===== config.mk =====
export PLATFORM = ihp-sg13g2
export DESIGN_NAME = regfile_port_arbiter
export DESIGN_NICKNAME = d
export VERILOG_FILES = /design/src/rtl/regfile_port_arbiter.sv
export SDC_FILE = /design/constraint.sdc
export NUM_CORES = 1
export LEC_CHECK = 0
export BUFFER_PORTS_ARGS = -buffer_cell sg13g2_buf_4
export CAP_MARGIN = 20
export CORE_MARGIN = 20
export CORE_UTILIZATION = 35
export DETAILED_ROUTE_END_ITERATION = 6
export PLACE_DENSITY = 0.65
export SLEW_MARGIN = 20
export SYNTH_ARGS = -nofsm -noshare
export SYNTH_HDL_FRONTEND = slang
export SYNTH_SLANG_ARGS = --single-unit

===== constraint.sdc =====
create_clock -name clk -period 4.5 [get_ports clk]
set_input_delay 1.125 -clock clk [delete_from_list [all_inputs] [get_ports clk]]
set_output_delay 1.125 -clock clk [all_outputs]
set_load 0.05 [all_outputs]

===== src/rtl/regfile_port_arbiter.sv =====
// Round-robin arbiter sharing the single register_file access port among
// NUM_REQ requesters. Supports locked bursts of up to MAX_LOCK beats and
// returns read data tagged with the id of the requester that issued it.
//
// Handshake: a requester beat is accepted on a rising edge where
// req_valid[i] & req_ready[i] are both high. req_ready is at most one-hot,
// may depend combinationally on req_valid, and is forced low during reset.
// Read responses present rsp_valid for exactly one cycle with no back-pressure.
module regfile_port_arbiter #(
    parameter int NUM_REQ  = 4,
    parameter int ADDR_W   = 5,
    parameter int DATA_W   = 32,
    parameter int MAX_LOCK = 8,
    localparam int ID_W    = $clog2(NUM_REQ)
) (
    input  logic                      clk,
    input  logic                      rst,
    input  logic [NUM_REQ-1:0]        req_valid,
    input  logic [NUM_REQ-1:0]        req_we,
    input  logic [NUM_REQ-1:0]        req_lock,
    input  logic [NUM_REQ*ADDR_W-1:0] req_addr,
    input  logic [NUM_REQ*DATA_W-1:0] req_wdata,
    output logic [NUM_REQ-1:0]        req_ready,
    output logic                      rf_en,
    output logic                      rf_we,
    output logic [ADDR_W-1:0]         rf_addr,
    output logic [DATA_W-1:0]         rf_wdata,
    input  logic [DATA_W-1:0]         rf_rdata,
    output logic                      rsp_valid,
    output logic [ID_W-1:0]           rsp_id,
    output logic [DATA_W-1:0]         rsp_rdata
);

    localparam int CNT_W = $clog2(MAX_LOCK + 1);

    typedef enum logic {
        ARB    = 1'b0,
        LOCKED = 1'b1
    } state_t;

    state_t             state, state_nxt;
    logic [ID_W-1:0]    ptr, ptr_nxt;
    logic [ID_W-1:0]    owner, owner_nxt;
    logic [CNT_W-1:0]   lock_cnt, cnt_nxt, cnt_inc;

    logic               arb_found;
    logic [ID_W-1:0]    arb_idx;
    logic [ID_W:0]      pos;
    logic [ID_W-1:0]    cand;

    logic [NUM_REQ-1:0] ready_c;
    logic [ID_W-1:0]    grant_idx;
    logic               accept;

    logic               rd_pend;
    logic [ID_W-1:0]    rd_id;

    // Next requester index after i, wrapping at NUM_REQ.
    function automatic logic [ID_W-1:0] wrap_inc(input logic [ID_W-1:0] i);
        if (i == ID_W'(NUM_REQ - 1)) begin
            return '0;
        end
        return i + ID_W'(1);
    endfunction

    assign cnt_inc = lock_cnt + CNT_W'(1);

    // Round-robin search: first valid requester starting at ptr, wrapping.
    always_comb begin
        arb_found = 1'b0;
        arb_idx   = '0;
        pos       = '0;
        cand      = '0;
        for (int k = 0; k < NUM_REQ; k++) begin
            pos = {1'b0, ptr} + (ID_W + 1)'(k);
            if (pos >= (ID_W + 1)'(NUM_REQ)) begin
                pos = pos - (ID_W + 1)'(NUM_REQ);
            end
            cand = pos[ID_W-1:0];
            if (!arb_found && req_valid[cand]) begin
                arb_found = 1'b1;
                arb_idx   = cand;
            end
        end
    end

    // FSM state register: arbitration mode, rotation pointer, lock owner and beat count.
    always_ff @(posedge clk) begin
        if (rst) begin
            state    <= ARB;
            ptr      <= '0;
            owner    <= '0;
            lock_cnt <= '0;
        end else begin
            state    <= state_nxt;
            ptr      <= ptr_nxt;
            owner    <= owner_nxt;
            lock_cnt <= cnt_nxt;
        end
    end

    // FSM next state: enter a lock on a locked grant, leave it on release, idle owner or beat limit.
    always_comb begin
        state_nxt = state;
        ptr_nxt   = ptr;
        owner_nxt = owner;
        cnt_nxt   = lock_cnt;
        case (state)
            ARB: begin
                if (accept) begin
                    ptr_nxt = wrap_inc(grant_idx);
                    // With MAX_LOCK of 1 the single granted beat already exhausts the lock.
                    if (req_lock[grant_idx] && (MAX_LOCK > 1)) begin
                        state_nxt = LOCKED;
                        owner_nxt = grant_idx;
                        cnt_nxt   = CNT_W'(1);
                    end
                end
            end
            LOCKED: begin
                if (accept && req_lock[owner] && (cnt_inc != CNT_W'(MAX_LOCK))) begin
                    cnt_nxt = cnt_inc;
                end else begin
                    // Release: voluntary, forced at MAX_LOCK, or owner went idle.
                    state_nxt = ARB;
                    ptr_nxt   = wrap_inc(owner);
                    cnt_nxt   = '0;
                end
            end
            default: begin
                state_nxt = ARB;
            end
        endcase
    end

    // FSM outputs: ready vector and granted index; only the owner may be served while locked.
    always_comb begin
        ready_c   = '0;
        grant_idx = '0;
        if (!rst) begin
            case (state)
                ARB: begin
                    grant_idx = arb_idx;
                    if (arb_found) begin
                        ready_c[arb_idx] = 1'b1;
                    end
                end
                LOCKED: begin
                    grant_idx      = owner;
                    ready_c[owner] = req_valid[owner];
                end
                default: begin
                    ready_c = '0;
                end
            endcase
        end
        accept = |(ready_c & req_valid);
    end

    assign req_ready = ready_c;

    // Registered regfile drive and two-stage read-response tagging.
    always_ff @(posedge clk) begin
        if (rst) begin
            rf_en     <= 1'b0;
            rf_we     <= 1'b0;
            rf_addr   <= '0;
            rf_wdata  <= '0;
            rd_pend   <= 1'b0;
            rd_id     <= '0;
            rsp_valid <= 1'b0;
            rsp_id    <= '0;
        end else begin
            rf_en   <= accept;
            rd_pend <= accept & ~req_we[grant_idx];
            if (accept) begin
                rf_we    <= req_we[grant_idx];
                rf_addr  <= req_addr[grant_idx*ADDR_W +: ADDR_W];
                rf_wdata <= req_wdata[grant_idx*DATA_W +: DATA_W];
                rd_id    <= grant_idx;
            end
            rsp_valid <= rd_pend;
            if (rd_pend) begin
                rsp_id <= rd_id;
            end
        end
    end

    // Read data is returned straight from the regfile in the response cycle.
    assign rsp_rdata = rf_rdata;

endmodule


Yosys cells after proc, flatten, opt, wreduce, memory -nomap -nowiden

Index checks and enable logic that the tools add are counted.

Bits in registers: 54
Input bits: 194
Output and inout bits: 78
Logic and storage cells: 121

Add/subtract/negate cells: 10
Multiply operators: 1
Order comparisons: 13
Equal/unequal tests: 6
Shifts and indexed selects: 2
Mux-type cells: 58
Bitwise operators: 5
Reduce and logical (&&, ||, !) cells: 14

Operator list:

| cell                                                                                 | count |
|---|---|
| 128-bit by 8-bit variable part select with 32-bit output                             | 1 |
| 2-bit 2-to-1 mux                                                                     | 15 |
| 1-bit 2-to-1 mux                                                                     | 23 |
| 2-bit by 3-bit less-than comparator with 1-bit output (second input constant)        | 7 |
| 4-bit 2-to-1 mux                                                                     | 5 |
| 20-bit by 6-bit variable part select with 5-bit output                               | 1 |
| 1-bit binary-select mux with 2-bit select                                            | 8 |
| 4-bit case mux with 2 select lines                                                   | 2 |
| 3-bit greater-or-equal comparator (second input constant)                            | 3 |
| 4-bit AND                                                                            | 2 |
| 2-bit case mux with 2 select lines                                                   | 2 |
| 2-bit by 1-bit subtractor with 2-bit output (second input constant)                  | 4 |
| 1-bit logical AND                                                                    | 7 |
| 2-bit by 2-bit adder with 3-bit output (second input constant)                       | 2 |
| 2-bit != test (second input constant)                                                | 3 |
| 2-bit by 3-bit multiplier with 5-bit output (second input constant)                  | 1 |
| 2-bit by 1-bit adder with 2-bit output (second input constant)                       | 2 |
| 4-bit by 1-bit adder with 4-bit output (second input constant)                       | 1 |
| 1-bit demux with 2-bit select                                                        | 2 |
| 2-bit == test (second input constant)                                                | 2 |
| 2-bit by 1-bit greater-or-equal comparator with 1-bit output (second input constant) | 2 |
| 4-bit != test (second input constant)                                                | 1 |
| 2-bit AND reduction                                                                  | 2 |
| 4-bit OR reduction                                                                   | 1 |
| 7 further kinds                                                                      | 10 |

Longest topological paths before layout

Gate-level depths: netlist (run 1).

Depth after elaboration: 30
Gate-level depth with buffers: 11
Depth with buffers taken out: 7

Worst setup path before layout (run 1)

Ideal clock, no wire load.

Path type: input to output
From: input port req_valid[2]
To: output port req_ready[0]
Data arrival time: 2.090 ns
Data required time: 3.375 ns
Path slack: 1.285 ns
Stages on the path: 6
Path buffers: 1
Path through: buf_8 nor2b_1 a221oi_1 a21o_1 nand2_1 o21ai_1

Cells in the longest elaborated chain, start to end: 19
Elaborated cells on any way between the ends: 33
Those cells by class: order compare: 2; mux: 23; bitwise: 1; reduce/logical: 7

Ends and longest elaborated chain:

| what                                                                                                                                                        | line | RTL |
|---|---|---|
| from (decl)                                                                                                                                                 | 18   | `input logic [NUM_REQ-1:0] req_valid,` |
| 1-bit binary-select mux with 2-bit select                                                                                                                   | 80   | `if (!arb_found && req_valid[cand]) begin` |
| 1-bit 2-to-1 mux (implied by the code)                                                                                                                      | 80   |  |
| 1-bit 2-to-1 mux                                                                                                                                            | 80   |  |
| 1-bit logical NOT                                                                                                                                           | 80   |  |
| 1-bit logical AND                                                                                                                                           | 80   |  |
| 1-bit 2-to-1 mux                                                                                                                                            | 80   |  |
| 1-bit logical NOT                                                                                                                                           | 80   |  |
| 1-bit logical AND                                                                                                                                           | 80   |  |
| [... 3 more ...]                                                                                                                                            | n/a  |  |
| 2-bit 2-to-1 mux                                                                                                                                            | 80   |  |
| 2-bit by 3-bit less-than comparator with 1-bit output (implied by the code) or 2-bit by 1-bit greater-or-equal comparator with 1-bit output (tied branches) | 145  | `ready_c[arb_idx] = 1'b1;` |
| 1-bit logical AND (implied by the code)                                                                                                                     | 145  |  |
| 1-bit 2-to-1 mux (implied by the code)                                                                                                                      | 145  |  |
| 1-bit demux with 2-bit select                                                                                                                               | 145  |  |
| 4-bit 2-to-1 mux                                                                                                                                            | 144  | `if (arb_found) begin` |
| 4-bit case mux with 2 select lines *                                                                                                                        | 141  | `case (state)` |
| 4-bit 2-to-1 mux *                                                                                                                                          | 140  | `if (!rst) begin` |
| to (decl)                                                                                                                                                   | 23   | `output logic [NUM_REQ-1:0] req_ready,` |

Every way passes the cells marked *; elsewhere a longest branch is shown, timed or not. The select of a mux whose other input is x is not followed.

Worst setup path after layout (run 1)

From: input port req_valid[0]
To: output port req_ready[0]

The elaborated chain is that of the path after synthesis.

==> results of run 1 <==
[registers in the layout (all words and copies together), names as in the netlist, 2 cells and up]
register,flops
lock_cnt,4
ptr,2
owner,2
rf_addr,5
rd_id,2
rf_wdata,32
rsp_id,2
[layout make-up]
cell class              instances  area [µm²]  area share (%)
multi-input cells             362        3810            36.3
repair buffers                254        3350            31.9
flip-flops and latches         54        2650            25.2
tie cells                      54         392            3.74
clock buffers                   9         212            2.02
inverters                      13        70.8           0.675
clock inverters                 2        10.9           0.104
[where the power goes]
group          total (µW)  switching [µW]  internal [µW]
Clock                 267             118            149
Combinational        1010             582            432
Sequential            904            57.8            847
[cell usage after synthesis, types with 4 or more instances]
cell type / n / share of area [%]
nand2_1: 79 / 8.0
o21ai_1: 67 / 8.4
mux2_1: 57 / 14
dfrbpq_1: 54 / 37
buf_1: 52 / 5.2
a22oi_1: 42 / 6.3
nand2b_1: 40 / 5.0
a21oi_1: 18 / 2.3
buf_2: 15 / 1.9
inv_1: 13 / 0.98
nor2_1: 10 / 1.0
nor2b_1: 9 / 1.1
nand3_1: 7 / 0.88
or2_1: 6 / 0.76
and2_1: 5 / 0.63
buf_8: 5 / 1.6
nor3_1: 5 / 0.63
a221oi_1: 4 / 0.81
[per-layer routing]
| metal | share of wire [%] | wire length [µm] |
|---|---|---|
| Metal4 | 2.6 | 567 |
| Metal5 | 0 | 0 |
| Metal3 | 42 | 9050 |
| Metal2 | 55 | 11800 |
[through the flow]
step / worst slack, ns / hold slack, ns / total power [µW]
final: 1.29 / 0.272 / 2190
after floorplan: 1.29 / 0.249 / 1600
after global placement: 1.33 / 0.263 / 1920
after global routing: 1.22 / 0.297 / 2300
after CTS: 1.31 / 0.272 / 2200
after detailed placement: 1.31 / 0.262 / 1930
[logic make-up (layout without fill, tap and decap cells)]
| logic type | count (synthesis) | count (layout) |
|---|---|---|
| buffers and inverters | 88 | 278 |
| AO/OA/AOI/OAI | 133 | 133 |
| XOR/XNOR | 3 | 3 |
| AND/OR/NAND/NOR | 168 | 168 |
| flip-flops | 54 | 54 |
| other | 1 | 54 |
| multiplexers | 58 | 58 |
[layout by cell type, fill, tap and decap left out, types with 2 or more instances in the layout]
| cell | synthesis | routed |
|---|---|---|
| inv_1 | 13 | 15 |
| mux2_1 | 57 | 57 |
| nor2_1 | 10 | 10 |
| o21ai_1 | 67 | 67 |
| a21oi_1 | 18 | 18 |
| a22oi_1 | 42 | 42 |
| and2_1 | 5 | 5 |
| buf_8 | 5 | 9 |
| buf_4 | 3 | 207 |
| dfrbpq_1 | 54 | 54 |
| or2_1 | 6 | 6 |
| nor3_1 | 5 | 5 |
| nand3b_1 | 2 | 2 |
| a221oi_1 | 4 | 4 |
| a21o_1 | 2 | 2 |
| nor2b_1 | 9 | 9 |
| buf_1 | 52 | 47 |
| nand2_1 | 79 | 79 |
| nand3_1 | 7 | 7 |
| nand4_1 | 3 | 3 |
| xor2_1 | 2 | 2 |
| tiehi | 1 | 54 |
| nand2b_1 | 40 | 40 |
[final timing paths]
| check | end | slack (ns) |
|---|---|---|
| worst max register to register | rf_wdata[22]$_SDFFE_PP0P_ | 2.37 |
| worst max-delay path | req_ready[0] | 1.29 |
| worst min-delay path | lock_cnt[3]$_SDFFE_PP0P_ | 0.27 |
| worst min register to register | lock_cnt[3]$_SDFFE_PP0P_ | 0.27 |
[worst register-to-register path: cells and delay by family (launching register included)]
kind	cells	stage delay [ns]
AOI/OAI and AO/OA	3	0.79
buffers and inverters	3	0.68
DFF	1	0.24
muxes	1	0.21
and+or+nand+nor	1	0.09
==> results.py, run 1 <==
metrics = {
    "global_route": {
        "metal3_usage_pct": 12.8,
        "grt_overflow_total": 0,
        "grtUsagemetal4_pct": 0.188,
        "track_usage_pct": 8.44,
        "grt_max_degree": 9,
        "grt_pass1_wl_um": 32000,
        "grt_pass1_vias": 4440,
        "top_usage_layer": "Metal2",
        "metal2_usage_pct": 21.8,
        "grt_antenna_before_repair": 0,
    },
    "min_path": {
        "min_path_type": "reg2reg",
        "holdPathStages": 2,
        "hold_start": "lock_cnt[3]$_SDFFE_PP0P_",
    },
    "cells_and_area": {
        "syn_to_final_growth_pct": 45.5,
        "final_cells": 748,
        "nFillCells": 1187,
        "fin_nets": 942,
        "n_antenna_cell": 0,
        "utilization_pct": 52.4,
        "layout-drive-gt1-share_pct": 29.0,
        "design_area_um2": 10500,
    },
    "route": {
        "drt_iter0_markers": 228,
        "ant_nets": 0,
        "wire_per_inst_um": 28.7,
        "dr_total_vias": 4168,
        "vias_per_cell": 5.57,
        "drc": 0,
        "first_pass_iters": 4,
        "routed_wl_um": 21400,
    },
    "yosys": {
        "syn_avg_cell_area_um2": 14.3,
        "synth_top_flop_cell": "dfrbpq_1",
        "synthMuxAreaShare_pct": 14.9,
        "synth-xor-area-share_pct": 0.604,
        "synth_comb_area_leader": "simple AND/OR/NAND/NOR gates",
        "ys_warn_count": 1,
        "syn_area_um2": 7210,
        "yosysSeqAreaShare_pct": 36.7,
        "synth-seq-cells": 54,
        "synth_compound_area_share_pct": 18.2,
        "synth_cell_types": 28,
        "syn_inst": 505,
        "synth-simple-area-share_pct": 19.2,
    },
    "cts": {
        "cts.clk_slew.worst_paths_ns": 0.03,
        "cts.sinks": 54,
        "cts_tree": "built",
        "cts_root_buf": "buf_8",
        "hold_buffers": 0,
        "htreeDepth": 3,
        "cts_resized": 0,
        "cts_setup_buffers": 0,
        "cts_buffer_depth": 2,
        "clk_latency_ns": 0.17,
        "cts_made_buffers": 9,
    },
    "critical_path": {
        "critPathMaxStageDelay_ns": 0.24,
        "path_cells": "buf_4 -> nand2_1 -> a221oi_1 -> a21o_1 -> nand2_1 -> o21ai_1 -> buf_4",
        "worstSetupEndpointType": "primary output",
        "worst_ep_arrival_time_ns": 2.08,
        "cp.buffers_inverters": 2,
        "required_ns": 3.38,
        "critPathLaunch": "req_valid[0]",
        "r2r_cells": 8,
        "path_class": "in2out",
        "reg2reg_from": "state$_SDFF_PP0_",
        "slowest_stage": "a221oi_1",
        "cp_top_family": "compound AO/OA/AOI/OAI gates",
        "path_depth": 7,
        "path_max_fanout": 7,
        "cp-start-kind": "primary input",
    },
    "sta": {
        "finalClockSkew_ns": 0.00415,
        "rsz0062_at_grt": "false",
        "fanout_violations": 0,
        "hold_viol": 0,
        "finalCritPeriodShare_pct": 71.3,
        "fin_tns_setup_ns": 0,
        "worst_pin_slew_ns": 0.718,
        "max_freq_mhz": 312,
        "drv_slew": 0,
        "setup_viol_count_final": 0,
        "fin_crit_ns": 3.21,
        "slew_headroom_pct": 71.4,
    },
    "die": {
        "num_rows": 37,
        "taps": 0,
        "die_area_um2": 33700,
        "die_y_um": 183,
        "io_pins": 272,
        "initial_utilization_pct": 36.0,
        "dieWidth_um": 183,
        "fp.coreArea_um2": 20000,
    },
    "place": {
        "dpl.hpwl_um": 18800,
        "routabilityCongestion": 0.589,
        "place_inst": 737,
        "numPortBuffers": 207,
        "placedInstanceArea_um2": 10300,
    },
    "pwr": {
        "vdd_drop_max_mv": 2.93,
        "cellPowerDensity_nw_per_um2": 208,
        "power.leakage_uw": 0.668,
    },
    "flow_run": {
        "max-cap-violations": 0,
    },
    "status": {
        "outcome": "finished clean",
    },
}
(Power assumes the default switching activity.)
==> run 2: changes to the inputs <==
clock period = 3.24 ns   (was 4.5 ns; I/O delays follow)
==> results.py, run 2 (same netlist as run 1, synthesis figures left out) <==
metrics = {
    "status": {
        "outcome": "finished clean",
    },
    "route": {
        "drc": 0,
        "highest_layer": "Metal5",
        "wl_metal2_um": 12200,
        "ant_nets": 0,
        "routed_wl_um": 21800,
        "routed-wl-metal3_um": 9080,
        "vias_per_cell": 5.55,
        "dr_total_vias": 4178,
        "first_pass_iters": 4,
        "wire_per_inst_um": 28.9,
        "dr_wl_metal4_um": 485,
        "drt_iter0_markers": 217,
    },
    "cts": {
        "hold_buffers": 0,
        "clk_latency_ns": 0.17,
        "cts_setup_buffers": 0,
        "cts_buffer_depth": 2,
        "cts.clk_slew.worst_paths_ns": 0.03,
        "cts_made_buffers": 9,
        "cts_tree": "built",
        "cts_resized": 0,
        "cts.sinks": 54,
        "cts_root_buf": "buf_8",
        "htreeDepth": 3,
    },
    "global_route": {
        "grt_overflow_total": 0,
        "track_usage_pct": 8.55,
        "grt_antenna_before_repair": 0,
        "grt_pass1_wl_um": 32200,
        "grt_max_degree": 9,
        "grt_pass1_vias": 4340,
    },
    "sta": {
        "finalCritPeriodShare_pct": 80.3,
        "slew_headroom_pct": 86.7,
        "worst_pin_slew_ns": 0.334,
        "max_freq_mhz": 385,
        "rsz0062_at_grt": "false",
        "holdWs_ns": 0.273,
        "fanout_violations": 0,
        "drv_slew": 0,
        "setup_viol_count_final": 0,
        "fin_tns_setup_ns": 0,
        "finalClockSkew_ns": 0.00323,
        "fin_crit_ns": 2.60,
        "hold_viol": 0,
    },
    "pwr": {
        "pwr-share-clk_pct": 12.2,
        "power_frac_comb_pct": 46.7,
        "sw_frac_of_total_pct": 34.8,
        "vdd_drop_max_mv": 12.4,
        "cellPowerDensity_nw_per_um2": 290,
        "p_seq_share_pct": 41.2,
        "power.leakage_uw": 0.666,
        "p_switching_uw": 1060,
        "p_int_uw": 1990,
    },
    "cells_and_area": {
        "multiInputGateArea_um2": 3810,
        "layout_common_cells": "207 x buf_4, 79 x nand2_1, 67 x o21ai_1, 57 x mux2_1",
        "layout-drive-gt1-share_pct": 29.3,
        "final_common_cell": "buf_4",
        "syn_to_final_growth_pct": 46.1,
        "regMostFlops": "rf_wdata",
        "nFillCells": 1174,
        "final-seq-area_um2": 2650,
        "n_antenna_cell": 0,
        "largest_reg_flops": 32,
        "final_cells": 753,
        "design_area_um2": 10500,
        "biggestRegsByFlops": "rf_wdata (32), rf_addr (5), lock_cnt (4)",
        "fin_nets": 947,
    },
    "place": {
        "numPortBuffers": 207,
        "placedInstanceArea_um2": 10300,
        "place_inst": 742,
        "dpl.hpwl_um": 19100,
        "routabilityCongestion": 0.590,
    },
    "critical_path": {
        "reg2reg_slack_ns": 1.15,
        "r2r-end": "rf_addr[3]$_SDFFE_PP0P_",
        "path_class": "in2out",
        "required_ns": 2.43,
        "reg2reg_from": "state$_SDFF_PP0_",
        "worst_ep_arrival_time_ns": 1.79,
        "cp-start-kind": "primary input",
        "r2r_cells": 10,
        "worstSetupEndpointType": "primary output",
        "path_max_fanout": 7,
    },
    "die": {
        "num_rows": 37,
        "fp.coreArea_um2": 20000,
        "io_pins": 272,
        "die_area_um2": 33700,
        "die_y_um": 183,
        "dieWidth_um": 183,
        "taps": 0,
        "initial_utilization_pct": 36.0,
    },
    "min_path": {
        "hold_path_end": "lock_cnt[3]$_SDFFE_PP0P_",
        "hold_start": "lock_cnt[3]$_SDFFE_PP0P_",
        "min_path_type": "reg2reg",
        "holdPathStages": 2,
    },
    "flow_run": {
        "max-cap-violations": 0,
    },
}
## run 2: cell count changes in the layout (fill, tap and decap cells not counted), sizes merged
cell,previous run,this run
buf,263,268
## run 2: how the worst max path moves through the flow
stage,slack (ns),from,depth (start not counted),to
6_report,0.64,req_valid[0],7,req_ready[0]
5_1_grt,0.54,req_valid[0],7,req_ready[0]
4_1_cts,0.66,req_valid[0],7,req_ready[0]
3_5_place_dp,0.62,req_valid[2],11,rf_wdata[19]$_SDFFE_PP0P_
3_3_place_gp,0.67,req_valid[2],11,rf_wdata[19]$_SDFFE_PP0P_
2_1_floorplan,0.66,req_valid[2],6,req_ready[0]
## run 2: power by group through the flow
stage	clock network (µW)	registers, µW	logic [µW]
global route	402	1280	1530
detailed placement	0	1270	1430
global placement	0	1260	1410
floorplan	0	1510	707
CTS	382	1260	1440
finish	371	1260	1430
## run 2: per-layer routing
metal / GRT usage (%) / up-vias
Metal3: 12.4 / 99
Metal1: - / 2199
Metal5: 0 / -
Metal4: 0.188 / 2
Metal2: 22.8 / 1878
## run 2: worst max-delay path: stages
cell	delay, ns
buf_4	0.08
nand2_1	0.06
a221oi_1	0.23
a21o_1	0.18
nand2_1	0.14
o21ai_1	0.14
buf_4	0.16
## run 2: area by class of cell
cell class              instances  area share, %
multi-input cells             362           36.2
repair buffers                259           32.2
flip-flops and latches         54           25.1
tie cells                      54           3.72
clock buffers                   9           2.02
inverters                      13          0.672
clock inverters                 2          0.103
## run 2: stage by stage
| stage | setup slack [ns] | total power [µW] | utilization (%) |
|---|---|---|---|
| floorplan | 0.655 | 2220 | - |
| global placement | 0.667 | 2680 | 51.5 |
| detailed placement | 0.620 | 2700 | 51.5 |
| CTS | 0.663 | 3080 | 52.6 |
| global route | 0.540 | 3210 | 52.6 |
| finish | 0.639 | 3050 | 52.6 |
